This design was run with modified .lib files in place of the original ASAP7 PDK's. Gate delays, capacitances and power were changed (see the excerpt below), so these are not the results of the original ASAP7. The PDK's .lef, .gds and wire RC files are unchanged.

## src/rtl/axis_pkt_sched.sv

```systemverilog
// axis_pkt_sched: AXI-Stream packet scheduler.
// Emits pkt_count packets of trans_size beats each, separated by gap idle
// cycles. It drives the stream handshake, TLAST and TID, and pulses gen_en
// once per accepted beat so an external data generator stays in step.
// An abort stops the run at the next packet boundary and never mid-packet.
module axis_pkt_sched #(
  parameter int LEN_W = 16,
  parameter int CNT_W = 16
) (
  input  logic             ACLK,
  input  logic             RST,
  input  logic             start,
  input  logic             abort,
  input  logic [LEN_W-1:0] trans_size,
  input  logic [CNT_W-1:0] pkt_count,
  input  logic [7:0]       gap,
  input  logic             TREADY,
  output logic             TVALID,
  output logic             TLAST,
  output logic [7:0]       TID,
  output logic             gen_en,
  output logic             busy,
  output logic             done
);

  typedef enum logic [1:0] {
    ST_IDLE = 2'd0,
    ST_SEND = 2'd1,
    ST_GAP  = 2'd2,
    ST_DONE = 2'd3
  } state_t;

  localparam logic [LEN_W-1:0] LEN_ONE = {{(LEN_W-1){1'b0}}, 1'b1};
  localparam logic [CNT_W-1:0] CNT_ONE = {{(CNT_W-1){1'b0}}, 1'b1};

  state_t           state_r, state_nxt_s;
  logic [LEN_W-1:0] size_r, size_nxt_s;
  logic [CNT_W-1:0] npkt_r, npkt_nxt_s;
  logic [7:0]       gap_len_r, gap_len_nxt_s;
  logic [LEN_W-1:0] beat_cnt_r, beat_nxt_s;
  logic [CNT_W-1:0] pkt_cnt_r, pkt_nxt_s;
  logic [7:0]       gap_cnt_r, gap_cnt_nxt_s;
  logic             abort_pend_r, abort_nxt_s;
  logic             tvalid_r, tlast_r, busy_r, done_r;
  logic             hs_s;

  // A beat is transferred only when both sides agree.
  assign hs_s   = tvalid_r & TREADY;
  assign gen_en = hs_s;

  assign TVALID = tvalid_r;
  assign TLAST  = tlast_r;
  assign TID    = pkt_cnt_r[7:0];
  assign busy   = busy_r;
  assign done   = done_r;

  // Next-state, counter and latched-parameter logic.
  always_comb begin
    state_nxt_s   = state_r;
    size_nxt_s    = size_r;
    npkt_nxt_s    = npkt_r;
    gap_len_nxt_s = gap_len_r;
    beat_nxt_s    = beat_cnt_r;
    pkt_nxt_s     = pkt_cnt_r;
    gap_cnt_nxt_s = gap_cnt_r;
    // Abort is sticky for the whole run; it is ignored while idle.
    abort_nxt_s   = abort_pend_r | (abort & (state_r != ST_IDLE));

    case (state_r)
      ST_IDLE: begin
        if (start) begin
          size_nxt_s    = trans_size;
          npkt_nxt_s    = pkt_count;
          gap_len_nxt_s = gap;
          beat_nxt_s    = {LEN_W{1'b0}};
          pkt_nxt_s     = {CNT_W{1'b0}};
          gap_cnt_nxt_s = 8'd0;
          if ((trans_size == {LEN_W{1'b0}}) || (pkt_count == {CNT_W{1'b0}})) begin
            state_nxt_s = ST_DONE;
          end else begin
            state_nxt_s = ST_SEND;
          end
        end else begin
          state_nxt_s = ST_IDLE;
        end
      end

      ST_SEND: begin
        if (hs_s) begin
          if (beat_cnt_r == (size_r - LEN_ONE)) begin
            // Packet boundary: the only point where a run may end early.
            beat_nxt_s = {LEN_W{1'b0}};
            pkt_nxt_s  = pkt_cnt_r + CNT_ONE;
            if ((pkt_cnt_r == (npkt_r - CNT_ONE)) || abort_nxt_s) begin
              state_nxt_s = ST_DONE;
            end else if (gap_len_r != 8'd0) begin
              state_nxt_s   = ST_GAP;
              gap_cnt_nxt_s = gap_len_r - 8'd1;
            end else begin
              state_nxt_s = ST_SEND;
            end
          end else begin
            beat_nxt_s = beat_cnt_r + LEN_ONE;
          end
        end else begin
          state_nxt_s = ST_SEND;
        end
      end

      ST_GAP: begin
        if (abort_nxt_s) begin
          state_nxt_s = ST_DONE;
        end else if (gap_cnt_r == 8'd0) begin
          state_nxt_s = ST_SEND;
        end else begin
          gap_cnt_nxt_s = gap_cnt_r - 8'd1;
        end
      end

      ST_DONE: begin
        state_nxt_s = ST_IDLE;
        abort_nxt_s = 1'b0;
      end

      default: begin
        state_nxt_s = ST_IDLE;
        abort_nxt_s = 1'b0;
      end
    endcase
  end

  // State, counters and registered stream/status outputs.
  always_ff @(posedge ACLK or posedge RST) begin
    if (RST) begin
      state_r      <= ST_IDLE;
      size_r       <= {LEN_W{1'b0}};
      npkt_r       <= {CNT_W{1'b0}};
      gap_len_r    <= 8'd0;
      beat_cnt_r   <= {LEN_W{1'b0}};
      pkt_cnt_r    <= {CNT_W{1'b0}};
      gap_cnt_r    <= 8'd0;
      abort_pend_r <= 1'b0;
      tvalid_r     <= 1'b0;
      tlast_r      <= 1'b0;
      busy_r       <= 1'b0;
      done_r       <= 1'b0;
    end else begin
      state_r      <= state_nxt_s;
      size_r       <= size_nxt_s;
      npkt_r       <= npkt_nxt_s;
      gap_len_r    <= gap_len_nxt_s;
      beat_cnt_r   <= beat_nxt_s;
      pkt_cnt_r    <= pkt_nxt_s;
      gap_cnt_r    <= gap_cnt_nxt_s;
      abort_pend_r <= abort_nxt_s;
      tvalid_r     <= (state_nxt_s == ST_SEND);
      tlast_r      <= (state_nxt_s == ST_SEND) && (beat_nxt_s == (size_nxt_s - LEN_ONE));
      busy_r       <= (state_nxt_s != ST_IDLE);
      done_r       <= (state_nxt_s == ST_DONE);
    end
  end

endmodule

```

## config.mk

```make
export PLATFORM = asap7
export DESIGN_NAME = axis_pkt_sched
export DESIGN_NICKNAME = d
export VERILOG_FILES = /design/src/rtl/axis_pkt_sched.sv
export SDC_FILE = /design/constraint.sdc
export NUM_CORES = 1
export LEC_CHECK = 0
export BC_NLDM_LIB_FILES = /design/modified/asap7sc7p5t_AO_RVT_FF_nldm_211120.lib /design/modified/asap7sc7p5t_INVBUF_RVT_FF_nldm_220122.lib /design/modified/asap7sc7p5t_OA_RVT_FF_nldm_211120.lib /design/modified/asap7sc7p5t_SIMPLE_RVT_FF_nldm_211120.lib /design/modified/asap7sc7p5t_SEQ_RVT_FF_nldm_220123.lib
export BUFFER_PORTS_ARGS = -buffer_cell BUFx2_ASAP7_75t_R
export CORE_MARGIN = 1.5
export CORE_UTILIZATION = 60
export CORNER = BC
export DETAILED_ROUTE_END_ITERATION = 12
export GPL_TIMING_DRIVEN = 1
export PLACE_DENSITY = 0.83
export SYNTH_ARGS = -nofsm -noshare
export SYNTH_HDL_FRONTEND = slang
export SYNTH_SLANG_ARGS = --single-unit
```

## constraint.sdc

```tcl
# times in ps, capacitances in fF
create_clock -name ACLK -period 450 [get_ports ACLK]
set_input_delay 0 -clock ACLK [delete_from_list [all_inputs] [get_ports ACLK]]
set_output_delay 0 -clock ACLK [all_outputs]
set_load 1 [all_outputs]
```

## asap7_excerpts/config.mk

```make
# From asap7/config.mk (excerpt)
# A value set with ?= is a default, which the design's own settings replace.
export DONT_USE_CELLS          = *x1p*_ASAP7* *xp*_ASAP7*
export DONT_USE_CELLS          += SDF* ICG*
export IO_PLACER_H             ?= M4
export IO_PLACER_V             ?= M5
export PLACE_DENSITY ?= 0.60
export MIN_ROUTING_LAYER       ?= M2
export MIN_CLK_ROUTING_LAYER   ?= M4
export MAX_ROUTING_LAYER       ?= M7
```

## asap7_excerpts/tech.lef

```lef
# From asap7/lef/asap7_tech_1x_201209.lef (excerpt)
LAYER M2
  TYPE ROUTING ;
  DIRECTION HORIZONTAL ;
  WIDTH 0.018 ;
  PITCH 0.045 0.036 ;
END M2
LAYER M3
  TYPE ROUTING ;
  DIRECTION VERTICAL ;
  PITCH 0.036 ;
  WIDTH 0.018 ;
END M3
LAYER M4
  TYPE ROUTING ;
  DIRECTION HORIZONTAL ;
  PITCH 0.048 ;
  WIDTH 0.024 ;
END M4
LAYER M5
  TYPE ROUTING ;
  DIRECTION VERTICAL ;
  PITCH 0.048 ;
  WIDTH 0.024 ;
END M5
LAYER M6
  TYPE ROUTING ;
  DIRECTION HORIZONTAL ;
  PITCH 0.064 ;
  WIDTH 0.032 ;
END M6
LAYER M7
  TYPE ROUTING ;
  DIRECTION VERTICAL ;
  PITCH 0.064 ;
  WIDTH 0.032 ;
  TYPE ROUTING ;
  DIRECTION VERTICAL ;
END M7
# From asap7/lef/asap7sc7p5t_28_R_1x_220121a.lef (excerpt)
SITE asap7sc7p5t
  CLASS CORE ;
  SIZE 0.054 BY 0.270 ;
END asap7sc7p5t
```

## asap7_excerpts/setRC.tcl

```tcl
# From asap7/setRC.tcl (excerpt)
# kohm/um and fF/um, for estimates until the routed wires are extracted.
set_layer_rc -layer M2 -resistance 4.62311E-02 -capacitance 1.84542E-01
set_layer_rc -layer M3 -resistance 3.63251E-02 -capacitance 1.53955E-01
set_layer_rc -layer M4 -resistance 2.03083E-02 -capacitance 1.89434E-01
set_layer_rc -layer M5 -resistance 1.93005E-02 -capacitance 1.71593E-01
set_layer_rc -layer M6 -resistance 1.18619E-02 -capacitance 1.76146E-01
set_layer_rc -layer M7 -resistance 1.25311E-02 -capacitance 1.47030E-01
set_wire_rc -signal -resistance 3.23151E-02 -capacitance 1.73323E-01
set_wire_rc -clock -resistance 5.13971E-02 -capacitance 1.44549E-01
```

## asap7_excerpts/modified/cells.lib

```liberty
/* modified .lib (not the original values) */
/* An excerpt, not the whole library; the values are the modified ones that the flow read. It holds,
   for a selection of cell families, the type with the most total area after synthesis (run 1). It
   also covers part of the worst setup path after layout (run 1). Some of that path's arcs have
   their delay table, with only the index points near the path's slews and loads. Where several
   tables fit an arc's edges, the slowest sets its delay; tables that set no delay on this path are
   left out. The other tables are samples, cut to their first index points. All files have the units
   and conditions of the first. Other cells, attributes and tables are omitted. */
/* /design/modified/asap7sc7p5t_AO_RVT_FF_nldm_211120.lib (modified) */
library (asap7sc7p5t_AO_RVT_FF_nldm_211120) {
  delay_model : table_lookup;
  capacitive_load_unit (1,ff);
  leakage_power_unit : "1pW";
  time_unit : "1ps";
  voltage_unit : "1V";
  input_threshold_pct_fall : 50;
  input_threshold_pct_rise : 50;
  nom_voltage : 0.77;
  output_threshold_pct_fall : 50;
  output_threshold_pct_rise : 50;
  slew_lower_threshold_pct_fall : 10;
  slew_lower_threshold_pct_rise : 10;
  slew_upper_threshold_pct_fall : 90;
  slew_upper_threshold_pct_rise : 90;
  lu_table_template (delay_template_7x7_x1) {
    variable_1 : input_net_transition;
    variable_2 : total_output_net_capacitance;
  }
  power_lut_template (power_template_7x7_x1) {
    variable_1 : input_transition_time;
    variable_2 : total_output_net_capacitance;
  }
  cell (AO21x1_ASAP7_75t_R) {
    area : 0.08748;
    leakage_power () {
      value : 49.2091;
    }
    pin (Y) {
      direction : output;
      function : "(A1 * A2) + (B)";
      timing () {
        related_pin : "B";
        timing_sense : positive_unate;
        timing_type : combinational;
        when : "(!A1 * A2)";
        cell_fall (delay_template_7x7_x1) {
          index_1 ("5, 10");
          index_2 ("1.44, 2.88, 5.76, 11.52");
          values ( \
            "9.78627, 11.9479, 15.8913, 23.5288", \
            "10.4227, 12.578, 16.5273, 24.1688" \
          );
        }
      }
      internal_power () {
        related_pin : "B";
        when : "(!A1 * !A2)";
        rise_power (power_template_7x7_x1) {
          index_1 ("5, 10");
          index_2 ("0.72, 1.44, 2.88");
          values ( \
            "0.138265, 0.14477, 0.150411", \
            "0.131626, 0.136978, 0.142817" \
          );
        }
      }
    }
    pin (A1) {
      direction : input;
      capacitance : 0.713009;
    }
    pin (A2) {
      direction : input;
      capacitance : 0.729299;
    }
    pin (B) {
      direction : input;
      capacitance : 0.729632;
    }
  }
}
/* /design/modified/asap7sc7p5t_INVBUF_RVT_FF_nldm_220122.lib (modified) */
library (asap7sc7p5t_INVBUF_RVT_FF_nldm_211120) {
  lu_table_template (delay_template_7x7_x1) {
    variable_1 : input_net_transition;
    variable_2 : total_output_net_capacitance;
  }
  cell (BUFx2_ASAP7_75t_R) {
    area : 0.0729;
    leakage_power () {
      value : 56.5361;
    }
    pin (Y) {
      direction : output;
      function : "A";
      timing () {
        related_pin : "A";
        timing_sense : positive_unate;
        timing_type : combinational;
        cell_fall (delay_template_7x7_x1) {
          index_1 ("5, 10, 20");
          index_2 ("1.44, 2.88");
          values ( \
            "12.9932, 15.1373", \
            "14.582, 16.7277", \
            "17.6138, 19.768" \
          );
        }
      }
    }
    pin (A) {
      direction : input;
      capacitance : 0.536649;
    }
  }
  cell (INVx1_ASAP7_75t_R) {
    area : 0.04374;
    leakage_power () {
      value : 19.8959;
    }
    pin (Y) {
      direction : output;
      function : "!A";
      timing () {
        related_pin : "A";
        timing_sense : negative_unate;
        timing_type : combinational;
        cell_rise (delay_template_7x7_x1) {
          index_1 ("5, 10");
          index_2 ("0.72, 1.44");
          values ( \
            "3.91253, 5.40021", \
            "5.02593, 6.66703" \
          );
        }
      }
    }
    pin (A) {
      direction : input;
      capacitance : 0.799948;
    }
  }
}
/* /design/modified/asap7sc7p5t_OA_RVT_FF_nldm_211120.lib (modified) */
library (asap7sc7p5t_OA_RVT_FF_nldm_211120) {
  lu_table_template (delay_template_7x7_x1) {
    variable_1 : input_net_transition;
    variable_2 : total_output_net_capacitance;
  }
  cell (OA211x2_ASAP7_75t_R) {
    area : 0.11664;
    pin (Y) {
      direction : output;
      function : "(A1 * B * C) + (A2 * B * C)";
      timing () {
        related_pin : "A1";
        timing_sense : positive_unate;
        timing_type : combinational;
        cell_rise (delay_template_7x7_x1) {
          index_1 ("5, 10");
          index_2 ("1.44, 2.88");
          values ( \
            "18.0039, 20.6865", \
            "19.3242, 21.9178" \
          );
        }
      }
    }
    pin (A1) {
      direction : input;
      capacitance : 0.660223;
    }
    pin (A2) {
      direction : input;
      capacitance : 0.695911;
    }
    pin (B) {
      direction : input;
      capacitance : 0.533161;
    }
    pin (C) {
      direction : input;
      capacitance : 0.545658;
    }
  }
  cell (OA21x2_ASAP7_75t_R) {
    area : 0.10206;
    leakage_power () {
      value : 110.105;
    }
    pin (Y) {
      direction : output;
      function : "(A1 * B) + (A2 * B)";
    }
    pin (A1) {
      direction : input;
      capacitance : 0.754396;
    }
    pin (A2) {
      direction : input;
      capacitance : 0.791158;
    }
    pin (B) {
      direction : input;
      capacitance : 0.776312;
    }
  }
}
/* /design/modified/asap7sc7p5t_SIMPLE_RVT_FF_nldm_211120.lib (modified) */
library (asap7sc7p5t_SIMPLE_RVT_FF_nldm_250407) {
  lu_table_template (delay_template_7x7) {
    variable_1 : input_net_transition;
    variable_2 : total_output_net_capacitance;
  }
  power_lut_template (power_template_7x7) {
    variable_1 : input_transition_time;
    variable_2 : total_output_net_capacitance;
  }
  cell (AND3x1_ASAP7_75t_R) {
    area : 0.08748;
    cell_leakage_power : 44.4928;
    leakage_power () {
      value : 44.4928;
    }
    pin (Y) {
      direction : output;
      function : "(A * B * C)";
    }
    pin (A) {
      direction : input;
      capacitance : 0.836252;
    }
    pin (B) {
      direction : input;
      capacitance : 0.783932;
    }
    pin (C) {
      direction : input;
      capacitance : 0.826134;
    }
  }
  cell (AND4x1_ASAP7_75t_R) {
    area : 0.10206;
    pin (Y) {
      direction : output;
      function : "(A * B * C * D)";
      timing () {
        related_pin : "A";
        timing_sense : positive_unate;
        timing_type : combinational;
        cell_rise (delay_template_7x7) {
          index_1 ("10, 20");
          index_2 ("0.72, 1.44");
          values ( \
            "17.1631, 19.6145", \
            "19.3656, 21.8059" \
          );
        }
      }
    }
    pin (A) {
      direction : input;
      capacitance : 0.841715;
    }
    pin (B) {
      direction : input;
      capacitance : 0.78574;
    }
    pin (C) {
      direction : input;
      capacitance : 0.783502;
    }
    pin (D) {
      direction : input;
      capacitance : 0.806472;
    }
  }
  cell (NAND2x1_ASAP7_75t_R) {
    area : 0.08748;
    cell_leakage_power : 83.246;
    leakage_power () {
      value : 83.246;
    }
    pin (Y) {
      direction : output;
      function : "(!A) + (!B)";
      timing () {
        related_pin : "A";
        timing_sense : negative_unate;
        timing_type : combinational;
        cell_rise (delay_template_7x7) {
          index_1 ("5, 10");
          index_2 ("0.72, 1.44, 2.88");
          values ( \
            "5.42846, 6.83004, 9.55451", \
            "6.57579, 7.98574, 10.7288" \
          );
        }
      }
    }
    pin (A) {
      direction : input;
      capacitance : 0.895553;
    }
    pin (B) {
      direction : input;
      capacitance : 0.896856;
    }
  }
  cell (NOR2x1_ASAP7_75t_R) {
    area : 0.08748;
    cell_leakage_power : 38.5332;
    leakage_power () {
      value : 38.5332;
    }
    pin (Y) {
      direction : output;
      function : "(!A * !B)";
      timing () {
        related_pin : "A";
        timing_sense : negative_unate;
        timing_type : combinational;
        cell_rise (delay_template_7x7) {
          index_1 ("5, 10, 20");
          index_2 ("0.72, 1.44");
          values ( \
            "5.90341, 7.54702", \
            "6.96379, 8.65986", \
            "8.3299, 10.3521" \
          );
        }
      }
    }
    pin (A) {
      direction : input;
      capacitance : 1.07855;
    }
    pin (B) {
      direction : input;
      capacitance : 1.09315;
    }
  }
  cell (OR3x1_ASAP7_75t_R) {
    area : 0.08748;
    cell_leakage_power : 69.8944;
    leakage_power () {
      value : 69.8944;
    }
    pin (Y) {
      direction : output;
      function : "(A) + (B) + (C)";
    }
    pin (A) {
      direction : input;
      capacitance : 0.575252;
    }
    pin (B) {
      direction : input;
      capacitance : 0.539605;
    }
    pin (C) {
      direction : input;
      capacitance : 0.568716;
    }
  }
  cell (OR4x1_ASAP7_75t_R) {
    area : 0.10206;
    pin (Y) {
      direction : output;
      function : "(A) + (B) + (C) + (D)";
      timing () {
        related_pin : "A";
        timing_sense : positive_unate;
        timing_type : combinational;
        cell_fall (delay_template_7x7) {
          index_1 ("10, 20, 40");
          index_2 ("0.72, 1.44, 2.88, 5.76");
          values ( \
            "17.9718, 20.246, 23.958, 30.2142", \
            "20.1085, 22.3717, 26.0799, 32.3412", \
            "23.9616, 26.3046, 30.0795, 36.4115" \
          );
        }
      }
    }
    pin (A) {
      direction : input;
      capacitance : 0.578098;
    }
    pin (B) {
      direction : input;
      capacitance : 0.540008;
    }
    pin (C) {
      direction : input;
      capacitance : 0.538854;
    }
    pin (D) {
      direction : input;
      capacitance : 0.55479;
    }
  }
  cell (TIEHIx1_ASAP7_75t_R) {
    area : 0.04374;
    cell_leakage_power : 0.769713;
    leakage_power () {
      value : 0.769713;
    }
    pin (H) {
      direction : output;
      function : "1";
    }
  }
  cell (XNOR2x2_ASAP7_75t_R) {
    area : 0.16038;
    cell_leakage_power : 92.619;
    leakage_power () {
      value : 92.619;
    }
    pin (Y) {
      direction : output;
      function : "(A * B) + (!A * !B)";
      internal_power () {
        related_pin : "B";
        rise_power (power_template_7x7) {
          index_1 ("5, 10");
          index_2 ("1.44, 2.88, 5.76");
          values ( \
            "1.46064, 1.48369, 1.50325", \
            "1.44668, 1.46835, 1.48911" \
          );
        }
      }
    }
    pin (A) {
      direction : input;
      capacitance : 1.10388;
    }
    pin (B) {
      direction : input;
      capacitance : 1.03463;
    }
  }
  cell (XOR2x2_ASAP7_75t_R) {
    area : 0.16038;
    pin (Y) {
      direction : output;
      function : "(A * !B) + (!A * B)";
      timing () {
        related_pin : "B";
        timing_sense : non_unate;
        timing_type : combinational;
        cell_rise (delay_template_7x7) {
          index_1 ("5, 10");
          index_2 ("1.44, 2.88");
          values ( \
            "19.2426, 21.3633", \
            "20.5676, 22.6944" \
          );
        }
      }
    }
    pin (A) {
      direction : input;
      capacitance : 1.01574;
    }
    pin (B) {
      direction : input;
      capacitance : 1.10337;
    }
  }
}
/* /design/modified/asap7sc7p5t_SEQ_RVT_FF_nldm_220123.lib (modified) */
library (asap7sc7p5t_SEQ_RVT_FF_nldm_220123) {
  lu_table_template (delay_template_7x7) {
    variable_1 : input_net_transition;
    variable_2 : total_output_net_capacitance;
  }
  power_lut_template (passive_power_template_7x1) {
    variable_1 : input_transition_time;
  }
  cell (DFFASRHQNx1_ASAP7_75t_R) {
    area : 0.37908;
    leakage_power () {
      value : 129.656;
    }
    pin (QN) {
      direction : output;
      function : "IQN";
      timing () {
        related_pin : "CLK";
        timing_sense : non_unate;
        timing_type : rising_edge;
        cell_fall (delay_template_7x7) {
          index_1 ("10, 20, 40");
          index_2 ("11.52, 23.04, 46.08");
          values ( \
            "65.3795, 90.0404, 137.722", \
            "67.8736, 92.5297, 140.182", \
            "71.5715, 96.258, 143.955" \
          );
        }
      }
    }
    pin (CLK) {
      direction : input;
      capacitance : 0.432711;
      internal_power () {
        when : "(!D * !RESETN * !SETN * !QN)";
        rise_power (passive_power_template_7x1) {
          index_1 ("5, 10, 20");
          values ( \
            "0.31443, 0.30988, 0.305474" \
          );
        }
      }
    }
    pin (D) {
      direction : input;
      capacitance : 0.536149;
    }
    pin (RESETN) {
      direction : input;
      capacitance : 0.690502;
    }
    pin (SETN) {
      direction : input;
      capacitance : 1.00144;
    }
    ff (IQN,IQNN) {
      clear : "!SETN";
      clocked_on : "CLK";
      next_state : "!D";
      preset : "!RESETN";
    }
  }
}
```

# results with the modified .lib
### Word-level counts from Yosys, hierarchy flattened

Cells that the tools add are included.

* register bits after elaboration: 87
* bits of input ports: 45
* output and inout bits: 13
* word-level logic and storage cells: 80

* $add $sub $neg: 7
* equality and inequality tests: 15
* multiplexer cells: 28
* bitwise gates (word level): 3
* reductions and logical operators: 15

Operators with widths (number)
* 2-to-1 mux 16 bit: 8
* case mux 16 bit (2 select lines): 2
* 2-to-1 mux 8 bit: 7
* equality test 16 bit: 3
* subtractor 16 x 1 -> 16 bit, second input constant: 3
* adder 16 x 1 -> 16 bit, second input constant: 2
* zero test 16 bit: 2
* case mux 8 bit (3 select lines): 1
* 2-to-1 mux 2 bit: 8
* subtractor 8 x 1 -> 8 bit, second input constant: 2
* != test 2 bit, second input constant: 7
* zero test 8 bit: 1
* case mux 2 bit (4 select lines): 1
* AND reduction 8 bit: 1
* nonzero test 8 bit: 1
* equality test 2 bit, second input constant: 3
* nonzero test 2 bit: 3
* equality test 2 x 1 -> 1 bit, second input constant: 2
* AND reduction 4 bit: 1
* nonzero test 3 bit: 1
* bitwise AND 1 bit: 2
* zero test 2 bit: 1
* logical OR 1 bit: 2
* AND reduction 2 bit: 1
* 3 further kinds: 3

### Depth between registers and ports, before layout

Gate-level depths: netlist (run 1).

* depth in word-level cells: 10
* depth in mapped cells: 14
* gate-level depth less buffers: 12

### Worst setup path after synthesis (run 1)

Ideal clock, no wire load.

* path kind: reg-to-reg
* from: reg size_r[2]
* to: reg pkt_cnt_r[15]
* library setup time: 12.9 ps
* data arrival time: 316.8 ps
* data required time: 437.1 ps
* slack: 120.3 ps
* cell stages (with the launch flop): 15
* buffers on the path: 3
* clock period less this slack: 329.7 ps
* cell sequence: DFFASRHQNx1 > BUFx6f > AND5x2 > AND4x2 > XNOR2x1 > OR5x1 > OR5x1 > OR3x2 > AO21x1 > BUFx6f > OR5x1 > BUFx6f > OR5x1 > XOR2x2 > AND2x4

* longest elaborated chain between the ends: 4

Ends and longest elaborated chain
* from (decl): line 37 `logic [LEN_W-1:0] size_r, size_nxt_s;`
* from (signal assigned): line 136 `size_r <= {LEN_W{1'b0}};`
* from (signal assigned): line 149 `size_r <= size_nxt_s;`
* subtractor 16 x 1 -> 16 bit: line 90 `if (beat_cnt_r == (size_r - LEN_ONE)) begin`
* equality test 16 bit: line 90
* != test 2 bit (no source line)
* AND reduction 4 bit (no source line)
* to (signal assigned): line 140 `pkt_cnt_r <= {CNT_W{1'b0}};`
* to (signal assigned): line 153 `pkt_cnt_r <= pkt_nxt_s;`
* to (decl): line 41 `logic [CNT_W-1:0] pkt_cnt_r, pkt_nxt_s;`

No other way between the ends.
A chain may end at the register's enable or synchronous reset.

### Worst setup path after layout (run 1)

* from: reg state_r[1]
* to: reg tlast_r, in the netlist TLAST

* elaborated cells on any way between the ends: 20
* classes of those cells: 1 x add/sub; 5 x eq/ne; 8 x mux; 2 x bitwise; 4 x reduce/logical

RTL lines
* from (decl): line 36 `state_t state_r, state_nxt_s;`
* from (signal assigned): line 148 `state_r <= state_nxt_s;`
* zero test 2 bit: line 69 `case (state_r)`
* 2-to-1 mux 16 bit: line 69
* via size_nxt_s[10]: line 37
* subtractor 16 x 1 -> 16 bit: line 157 `tlast_r <= (state_nxt_s == ST_SEND) && (beat_nxt_s == (size_nxt_s - LEN_ONE));`
* equality test 16 bit: line 157
* logical AND 1 bit: line 157
* to (signal assigned): line 157
* to (decl): line 44 `logic tvalid_r, tlast_r, busy_r, done_r;`

The timed path passes the listed nets, and every way through them passes these cells.

### Use of the excerpt's cells after synthesis (run 1)

Cells by type
* DFFASRHQNx1: number 87, total area 32.980 sq um
* XNOR2x2: number 53, total area 8.500 sq um
* AO21x1: number 60, total area 5.249 sq um
* OA21x2: number 46, total area 4.695 sq um
* NAND2x1: number 46, total area 4.024 sq um
* AND3x1: number 43, total area 3.762 sq um
* XOR2x2: number 21, total area 3.368 sq um
* INVx1: number 68, total area 2.974 sq um
* BUFx2: number 39, total area 2.843 sq um
* NOR2x1: number 32, total area 2.799 sq um
* AND4x1: number 24, total area 2.449 sq um
* OR3x1: number 25, total area 2.187 sq um
* OR4x1: number 19, total area 1.939 sq um
* OA211x2: number 13, total area 1.516 sq um
* TIEHIx1: number 1, total area 0.044 sq um
* types not in the excerpt (29): number 154, total area 18.094 sq um
* all cells: number 731, total area 97.424 sq um

### Slew, load and delay along the final worst setup path (run 1)

Extracted parasitics: loads include the wires, and delays are computed at the effective capacitance, not at the whole load.

* path kind: reg-to-reg
* clock arrival at the launching flip-flop: 47.0 ps

Arc by arc
* DFFASRHQNx1: pins CLK -> QN, edge in and out rise -> fall, wire delay to the input 0.0 ps, input transition 19.5 ps, fanout 16, output load 14.96 fF, arc delay 73.8 ps, arrival at the output 120.7 ps
* AND3x1: pins B -> Y, edge in and out fall -> fall, wire delay to the input 1.6 ps, input transition 79.1 ps, fanout 19, output load 19.12 fF, arc delay 56.1 ps, arrival at the output 178.4 ps
* AND2x2: pins B -> Y, edge in and out fall -> fall, wire delay to the input 1.7 ps, input transition 87.9 ps, fanout 1, output load 0.78 fF, arc delay 25.6 ps, arrival at the output 205.7 ps
* BUFx2: pins A -> Y, edge in and out fall -> fall, wire delay to the input 0.1 ps, input transition 7.1 ps, fanout 1, output load 0.86 fF, arc delay 12.8 ps, arrival at the output 218.6 ps
* AO21x1: pins B -> Y, edge in and out fall -> fall, wire delay to the input 0.1 ps, input transition 5.4 ps, fanout 3, output load 2.96 fF, arc delay 12.0 ps, arrival at the output 230.6 ps
* OR4x1: pins A -> Y, edge in and out fall -> fall, wire delay to the input 0.1 ps, input transition 10.9 ps, fanout 3, output load 2.82 fF, arc delay 23.8 ps, arrival at the output 254.5 ps
* OR3x1: pins C -> Y, edge in and out fall -> fall, wire delay to the input 0.4 ps, input transition 16.7 ps, fanout 5, output load 3.53 fF, arc delay 23.7 ps, arrival at the output 278.6 ps
* OR3x1: pins C -> Y, edge in and out fall -> fall, wire delay to the input 0.5 ps, input transition 18.3 ps, fanout 1, output load 1.22 fF, arc delay 18.8 ps, arrival at the output 297.9 ps
* XOR2x2: pins B -> Y, edge in and out fall -> rise, wire delay to the input 0.1 ps, input transition 8.8 ps, fanout 2, output load 2.61 fF, arc delay 21.8 ps, arrival at the output 319.8 ps
* AND3x1: pins C -> Y, edge in and out rise -> rise, wire delay to the input 0.3 ps, input transition 10.3 ps, fanout 1, output load 0.70 fF, arc delay 15.1 ps, arrival at the output 335.2 ps
* OA211x2: pins A1 -> Y, edge in and out rise -> rise, wire delay to the input 0.1 ps, input transition 7.8 ps, fanout 1, output load 0.76 fF, arc delay 17.5 ps, arrival at the output 352.8 ps
* AND5x1: pins A -> Y, edge in and out rise -> rise, wire delay to the input 0.1 ps, input transition 7.5 ps, fanout 1, output load 0.96 fF, arc delay 22.1 ps, arrival at the output 374.9 ps
* AND4x1: pins A -> Y, edge in and out rise -> rise, wire delay to the input 0.1 ps, input transition 11.4 ps, fanout 1, output load 0.72 fF, arc delay 17.4 ps, arrival at the output 392.4 ps

* data arrival time: 392.5 ps
* data required time: 484.1 ps
* slack: 91.6 ps

# results with the modified .lib
==> results of run 1 <==
## stage by stage
stage	hold WS, ps	area, um2
finish	2.31	118
global route	0.696	118
CTS	0.00980	118
detailed placement	13.3	104
global placement	13.0	104
floorplan	-0.188	101
## report_power, final
| part | internal, mW | switching, mW | leakage, nW | total [mW] |
|---|---|---|---|---|
| sequential | 0.258 | 0.0693 | 6.77 | 0.327 |
| combinational | 0.231 | 0.163 | 42.7 | 0.395 |
| clock | 0.139 | 0.0966 | 1.24 | 0.235 |
## state kept, by name, indices dropped and copies added (netlist names)
signal and count:
TLAST 1, TVALID 1, abort_pend_r 1, beat_cnt_r 16
busy 1, done 1, gap_cnt_r 8, gap_len_r 8
npkt_r 16, pkt_cnt_r 16, size_r 16, state_r 2
## final cells by class
cell class,count,area (um2),area share [%]
inverter,68,2.97,2.51
clock inverter,2,0.131,0.111
multi-input combinational,525,57.2,48.3
tap,92,2.68,2.27
clock buffer,14,2.11,1.79
sequential,87,33.0,27.9
tie,87,3.81,3.21
timing repair buffer,222,16.5,13.9
## cell usage after synthesis (all sizes together), types with 29 or more instances
cell type	n	area (um2)
INV	68	2.97
AND3	44	3.86
OR3	29	2.62
AO21	60	5.25
OA21	46	4.69
BUF	50	4.21
AND4	29	3.03
DFFASRHQN	87	33.0
NAND2	46	4.02
XNOR2	56	9.03
NOR2	32	2.80
AND2	37	3.30
## layout by cell type, fill, tap and decap left out, types with 14 or more instances in the layout
master       Yosys  layout
NAND2x1         46      46
OA21x2          46      46
XNOR2x2         53      53
AND2x2          36      36
AO21x1          60      60
OR2x2           18      18
NOR2x1          32      32
OR4x1           19      19
INVx1           68      68
DFFASRHQNx1     87      87
AND3x1          43      43
OAI21x1         17      17
AND4x1          24      24
OR3x1           25      25
OR5x1           14      14
TIEHIx1          1      87
XOR2x2          21      21
BUFx2           39     219
## final timing paths
kind	cells after the start	slack [ps]	start	endpoint
max in group asynchronous	6	348	RST	TLAST
setup reg to reg	12	92	state_r[1]	TLAST
setup / recovery	12	92	state_r[1]	TLAST
hold / removal	5	2	pkt_count[0]	npkt_r[0]
hold reg to reg	1	41	gap_cnt_r[1]	gap_cnt_r[1]
min in group asynchronous	4	4	RST	npkt_r[15]
## per-layer routing
metal	routed length (um)	global-route usage, %
M2	745	25.9
M3	1270	25.3
M4	316	2.56
M5	70	3.05
M6	0	0
M7	0	0
## cell families after synthesis
family	Yosys count	synth area share [%]
buffers and inverters	118	7.38
flip-flops	87	33.9
AO/OA/AOI/OAI	156	16.9
XOR/XNOR	77	12.7
other	1	0.0449
AND/OR/NAND/NOR	292	29.1
## critical path, cell delays in order, from the launching register on
cell	delay, ps
DFFASRHQNx1	74
AND3x1	56
AND2x2	26
BUFx2	13
AO21x1	12
OR4x1	24
OR3x1	24
OR3x1	19
XOR2x2	22
AND3x1	15
OA211x2	17
AND5x1	22
AND4x1	17
==> reports/results.ini, run 1 <==
[clocking]
clk_path_buf_depth=2
clkTransAtPathRegs_ps=19
ctsResizeCount=0
clkLatencyLatePin_ps=48
cts_setup_buffers=0
cts.sink_count=87
htree_levels=3
hold_buffers=160
cts_tree=done
cts_buffers=9
root_buffer=BUFx4

[power_and_ir_drop]
power_mw=0.957
pwr_density_cell_mw_per_mm2=8090
leakagePower_nw=50.8
vdd_drop_max_uv=3310

[routing]
wirelength_um=2400
vias=8199
wire_per_inst_um=2.19
firstDrtPassIters=4
drc=0
drt_iter0_markers=315
avgViaCountPerCell=7.47
antenna_left=0

[layout]
syn2layout_area_growth_pct=21.5
finalCoreUtilization_pct=75.1
diodes=0
fillers=666
layout.nets=1045
drive_gt1_share_pct=43.9
layout.cells.non_filler=1097

[timing]
max_slew_margin_pct=58.5
final_max_slew_viol_count=0
rsz0062_at_grt=no
fin_ws_ps=91.6
fmax_mhz=2790
setup_viol=0
tns_ps=0
finClkSkew_ps=3.62
fin_crit_ps=358
hold_viol_final=0
tightestPinTransition_ps=133
min_period_over_period_pct=79.6

[placed_design]
gp_congestion=0.593
dp_hpwl_um=1600
placed_cells=921
io_buffers=57
post-place-ws_ps=101

[die]
core-area_um2=158
initial_core_util_pct=61.8
die_w_um=15.7
die-area_um2=248
ios=58
fp.dieH_um=15.7
num_rows=46

[synthesis]
ys_types=44
postSynthCellCount=731
ys_warn_count=1
seq_area_frac_synth_pct=33.9
synthArstFlopShare_pct=100
ys_ff_latch=87
synth_ff_type=DFFASRHQNx1
syn_area_per_cell_um2=0.133
netlist_area_um2=97.4

[status]
status=complete, no violations

[setup_path]
startpoint_type=flip-flop
path_max_fanout=19
crit_arrival_ps=392
path_class=flip-flop to flip-flop
end_kind=flip-flop
critPathRequiredTime_ps=484

[flow_run]
cap_violations=0

[global_route]
overflow=0
grt_max_degree=45
grtUsageTotal_pct=11.7
grt_pass1_vias=7428
grt_pass1_wl_um=3770

[hold_path]
hold_class=input port to flip-flop

Note: power is estimated with default switching activity, not from simulation.
==> inputs of run 2 (changes only) <==
--- a/config.mk
+++ b/config.mk
@@ -5,14 +5,15 @@
 export SDC_FILE = /design/constraint.sdc
 export NUM_CORES = 1
 export LEC_CHECK = 0
+export ABC_AREA = 1
 export BC_NLDM_LIB_FILES = /design/modified/asap7sc7p5t_AO_RVT_FF_nldm_211120.lib /design/modified/asap7sc7p5t_INVBUF_RVT_FF_nldm_220122.lib /design/modified/asap7sc7p5t_OA_RVT_FF_nldm_211120.lib /design/modified/asap7sc7p5t_SIMPLE_RVT_FF_nldm_211120.lib /design/modified/asap7sc7p5t_SEQ_RVT_FF_nldm_220123.lib
 export BUFFER_PORTS_ARGS = -buffer_cell BUFx2_ASAP7_75t_R
 export CORE_MARGIN = 1.5
-export CORE_UTILIZATION = 60
+export CORE_UTILIZATION = 56
 export CORNER = BC
 export DETAILED_ROUTE_END_ITERATION = 12
 export GPL_TIMING_DRIVEN = 1
-export PLACE_DENSITY = 0.83
+export PLACE_DENSITY = 0.82
 export SYNTH_ARGS = -nofsm -noshare
 export SYNTH_HDL_FRONTEND = slang
 export SYNTH_SLANG_ARGS = --single-unit
==> constraint.sdc (replaced) <==
# times in ps, capacitances in fF
create_clock -name ACLK -period 305 [get_ports ACLK]
set_input_delay 0 -clock ACLK [delete_from_list [all_inputs] [get_ports ACLK]]
set_output_delay 0 -clock ACLK [all_outputs]
set_load 1 [all_outputs]
# results with the modified .lib
==> reports/results.ini, run 2 <==
[timing]
hold_viol_final=2
hold_slack_ps=-1.18
finClkSkew_ps=4.48
tightestPinTransition_ps=176
fmax_mhz=3580
setup_viol=0
max_slew_margin_pct=44.9
final_max_slew_viol_count=0
tns_ps=0
rsz0062_at_grt=no
min_period_over_period_pct=91.6
fin_crit_ps=279

[layout]
final_cell_mix=219 x BUFx2, 129 x INVx1, 108 x NAND2x1
layout.cells.non_filler=1209
syn2layout_area_growth_pct=20.8
drive_gt1_share_pct=34.4
diodes=0
layout.nets=1151
post-route-cell-area_um2=125
final_common_cell=BUFx2

[clocking]
ctsResizeCount=0
clk_path_buf_depth=2
htree_levels=3
clkTransAtPathRegs_ps=21
clkLatencyLatePin_ps=48
cts_buffers=9
cts_tree=done
hold_buffers=162
root_buffer=BUFx4
cts_setup_buffers=0
cts.sink_count=87

[synthesis]
syn_area_per_cell_um2=0.126
yosys-top-cells-area=DFFASRHQNx1 32%, NAND2x1 9.1%, AO21x1 8.3%
postSynthCellCount=820
ys_warn_count=1
synth_top_area_share_pct=31.8
synth_commonest_cells=129 x INVx1, 108 x NAND2x1, 98 x AO21x1, 87 x DFFASRHQNx1, 79 x NOR2x1
yosysMostFrequentCell=INVx1
synthArstFlopShare_pct=100
synth_ff_type=DFFASRHQNx1
netlist_area_um2=104
seq_area_frac_synth_pct=31.8
ys_ff_latch=87
ys_types=41
synth_top_cell_by_area=DFFASRHQNx1

[routing]
drc=0
firstDrtPassIters=4
antenna_left=0
drt_iter0_markers=163
avgViaCountPerCell=6.56
wire_per_inst_um=1.80
vias=7929
wirelength_um=2180

[die]
die_w_um=16.6
die-area_um2=276
initial_core_util_pct=57.8
core-area_um2=179
num_rows=49
fp.dieH_um=16.6
ios=58

[status]
status=finished with violations
violations=hold timing

[setup_path]
end_kind=flip-flop
path_class=flip-flop to flip-flop
startpoint_type=flip-flop
crit_arrival_ps=314
critPathRequiredTime_ps=340
path_max_fanout=12

[power_and_ir_drop]
intPower_mw=0.898
leakagePower_nw=51.1
p_sw_mw=0.641
pwr_density_cell_mw_per_mm2=12300
power_frac_seq_pct=33.1
vdd_drop_max_uv=4090
p_comb_share_pct=49.3
clock_power_share_pct=17.6
sw_frac_of_total_pct=41.6

[global_route]
overflow=0
grtUsageTotal_pct=9.73
grtUsagem4_pct=2.12
busiest_layer=M3
grt_pass1_vias=7497
m3_usage_pct=21.3
grt_max_degree=88
use_m2_pct=21.0
grt_pass1_wl_um=3570

[hold_path]
hold_class=input port to async pin

[placed_design]
io_buffers=57
gp_congestion=0.600
dp_hpwl_um=1520
place_area_um2=112
placed_cells=1031

[flow_run]
cap_violations=0

-- run 2: cell types whose count changed after synthesis, sizes merged, moves of 28 or more --
cell,previous run,this run
INV,68,142
NAND2,46,116
NOR2,32,85
XNOR2,56,13
AOI21,3,43
AO21,60,99
NAND3,5,40
AND3,44,16
-- run 2: metrics by stage --
step	total power [mW]	setup WS [ps]	utilization, %	hold slack [ps]
CTS	1.53	30.6	69.8	1.23
finish	1.54	25.6	69.8	-1.18
global placement	1.18	38.8	62.3	9.29
detailed placement	1.19	34.8	62.3	9.37
floorplan	1.14	69.0	-	-1.72
global route	1.59	13.9	69.8	1.99
-- run 2: cells by family after synthesis --
group / after synthesis / synth area share [%]
other: 1 / 0.0422
DFF: 87 / 31.8
AOI/OAI and AO/OA: 199 / 20.9
xor gates and xnor gates: 46 / 7.13
and+or+nand+nor: 309 / 30.8
buffers and inverters: 178 / 9.34
-- run 2: path summary, 6_finish.rpt --
kind / startpoint / to / slack (ps) / cells past startpoint
max: size_r[1] / TLAST / 26 / 19
min: RST / pkt_cnt_r[5] / -1 / 6
max reg2reg: size_r[1] / TLAST / 26 / 19
min reg2reg: gap_cnt_r[7] / gap_cnt_r[7] / 46 / 2
max in group asynchronous: RST / npkt_r[4] / 252 / 6
min in group ACLK: pkt_count[14] / npkt_r[14] / 4 / 6
-- run 2: final cells by class --
class | count | area, um2
Sequential cell | 87 | 33.0
Tap cell | 98 | 2.86
Clock inverter | 6 | 0.496
Fill cell | 837 | 54.1
Tie cell | 87 | 3.81
Multi-Input combinational cell | 554 | 61.0
Clock buffer | 10 | 1.15
Timing Repair Buffer | 225 | 16.5
Inverter | 142 | 6.44
-- run 2: critical path, cell delays in order, from the launching register on --
cell and delay [ps]:
DFFASRHQNx1 57, NAND2x2 17, NOR2x2 20, NAND2x2 12, INVx3 7, NAND2x1 6, NAND2x1 5, NAND2x1 7
NOR2x1 7, NAND2x1 9, NOR2x2 9, AOI21x1 13, BUFx3 27, AOI21x1 8, XOR2x2 16, AOI211x1 8
NAND3x1 7, INVx2 6, NAND3x2 5, NOR2x2 5
-- run 2: metal layers --
| metal | vias up | wire length (um) |
|---|---|---|
| M3 | 479 | 1170 |
| M4 | 51 | 221 |
| M7 | - | 0 |
| M6 | 0 | 0 |
| M1 | 3095 | - |
| M5 | 0 | 54 |
| M2 | 4304 | 738 |
-- run 2: power by group through the flow --
stage | Sequential [mW] | Combinational (mW) | Clock (mW)
6_report | 0.509 | 0.759 | 0.271
5_1_grt | 0.514 | 0.791 | 0.285
4_1_cts | 0.507 | 0.751 | 0.273
3_5_place_dp | 0.516 | 0.676 | 0
3_3_place_gp | 0.515 | 0.670 | 0
2_1_floorplan | 0.477 | 0.660 | 0
==> inputs of run 3 (changes only) <==
--- a/config.mk
+++ b/config.mk
@@ -8,11 +8,13 @@
 export ABC_AREA = 1
 export BC_NLDM_LIB_FILES = /design/modified/asap7sc7p5t_AO_RVT_FF_nldm_211120.lib /design/modified/asap7sc7p5t_INVBUF_RVT_FF_nldm_220122.lib /design/modified/asap7sc7p5t_OA_RVT_FF_nldm_211120.lib /design/modified/asap7sc7p5t_SIMPLE_RVT_FF_nldm_211120.lib /design/modified/asap7sc7p5t_SEQ_RVT_FF_nldm_220123.lib
 export BUFFER_PORTS_ARGS = -buffer_cell BUFx2_ASAP7_75t_R
+export CAP_MARGIN = 20
 export CORE_MARGIN = 1.5
 export CORE_UTILIZATION = 56
 export CORNER = BC
 export DETAILED_ROUTE_END_ITERATION = 12
 export GPL_TIMING_DRIVEN = 1
+export HOLD_SLACK_MARGIN = 8.0
 export PLACE_DENSITY = 0.82
 export SYNTH_ARGS = -nofsm -noshare
 export SYNTH_HDL_FRONTEND = slang
# results with the modified .lib
==> reports/results.ini, run 3 (same netlist as run 2, synthesis figures left out) <==
[status]
status=complete, no violations

[timing]
final_max_slew_viol_count=0
tightestPinTransition_ps=196
setup_viol=0
tns_ps=0
fmax_mhz=3570
hold_viol_final=0
rsz0062_at_grt=no
fin_crit_ps=280
max_slew_margin_pct=38.9
finClkSkew_ps=5.44
min_period_over_period_pct=91.8

[setup_path]
crit_arrival_ps=314
reg2reg_slack_ps=25
critPathRequiredTime_ps=339
path_class=flip-flop to flip-flop
startpoint_type=flip-flop
end_kind=flip-flop
path_max_fanout=12

[clocking]
root_buffer=BUFx4
clkLatencyLatePin_ps=49
cts_buffers=9
cts_tree=done
clk_path_buf_depth=2
ctsResizeCount=0
htree_levels=3
clkTransAtPathRegs_ps=20
cts.sink_count=87

[routing]
avgViaCountPerCell=6.59
vias=8245
dr_wl_m4_um=235
wl_m2_um=778
wirelength_um=2360
drc=0
antenna_left=0
wl_m3_um=1280
wire_per_inst_um=1.88
firstDrtPassIters=4
drt_iter0_markers=154

[die]
fp.dieH_um=16.6
initial_core_util_pct=57.8
ios=58
num_rows=49
die_w_um=16.6
die-area_um2=276
core-area_um2=179

[global_route]
grt_pass1_wl_um=3820
grtUsageTotal_pct=10.5
grt_pass1_vias=7818
overflow=0
grt_max_degree=88

[power_and_ir_drop]
vdd_drop_max_uv=3870
leakagePower_nw=52.3
pwr_density_cell_mw_per_mm2=12200

[placed_design]
io_buffers=57
placed_cells=1031
gp_congestion=0.600
dp_hpwl_um=1520

[flow_run]
cap_violations=0

[layout]
final_common_cell=BUFx2
diodes=0
layout.nets=1193
final_cell_mix=261 x BUFx2, 129 x INVx1, 108 x NAND2x1
syn2layout_area_growth_pct=23.8
drive_gt1_share_pct=36.8
layout.cells.non_filler=1251
fillers=785
finalCoreUtilization_pct=71.6
multi_input_area_um2=61.0
regArea_um2=33.0

[hold_path]
hold_class=input port to flip-flop

-- run 3: cell types whose count changed in the layout (fill, tap and decap cells not counted), sizes merged --
cell | before | now
BUF | 235 | 277
-- run 3: cell type report --
class / count / area share (%)
flip-flops and latches: 87 / 25.7
tie cells: 87 / 2.97
repair buffers: 267 / 15.3
inverters: 142 / 5.02
well taps: 98 / 2.23
multi-input cells: 554 / 47.5
clock inverters: 6 / 0.386
clock buffers: 10 / 0.898
-- run 3: timing repair --
item                      4_1_cts  5_1_grt
hold endpoints to repair      138        4
hold buffers                  203        1
setup buffers                   0        0
-- run 3: stage by stage --
stage	hold WS [ps]	worst slack [ps]	instance area [um2]	total power, mW
floorplan	-1.72	69.0	107	1.14
global placement	9.29	38.8	112	1.18
detailed placement	9.37	34.8	112	1.19
CTS	8.20	30.6	128	1.55
global route	11.0	13.7	128	1.61
finish	12.4	25.1	128	1.56
-- run 3: critical path, cell delays in order, from the launching register on --
cell,delay [ps]
DFFASRHQNx1,57
NAND2x2,17
NOR2x2,20
NAND2x2,12
INVx3,7
NAND2x1,6
NAND2x1,5
NAND2x1,7
NOR2x1,7
NAND2x1,10
NOR2x2,9
AOI21x1,13
BUFx3,27
AO21x1,11
NAND2x1,5
NAND2x1,5
NAND2x1,5
NOR2x1,7
NAND3x1,6
INVx2,6
NAND3x2,5
NOR2x2,5
-- run 3: path summary, 6_finish.rpt --
kind,cells past startpoint,start,end
worst max-delay path,21,size_r[1],TLAST
worst max register to register,21,size_r[1],TLAST
max in group asynchronous,7,RST,done
worst min register to register,2,gap_cnt_r[7],gap_cnt_r[7]
min in group asynchronous,7,RST,pkt_cnt_r[5]
worst min-delay path,6,trans_size[7],size_r[7]
-- run 3: report_power, final --
part / switching [mW] / internal, mW / total, mW
registers: 0.111 / 0.398 / 0.509
logic: 0.384 / 0.399 / 0.783
clock network: 0.157 / 0.116 / 0.273
total: 0.652 / 0.912 / 1.56
-- run 3: routing by layer --
metal | vias to the layer above | share of wire, % | GRT usage, %
M1 | 3177 | - | -
M2 | 4463 | 33 | 22.1
M3 | 542 | 54 | 23.7
M4 | 63 | 10 | 2.00
M5 | 0 | 2.6 | 2.51
M6 | 0 | 0 | 0
M7 | - | 0 | 0
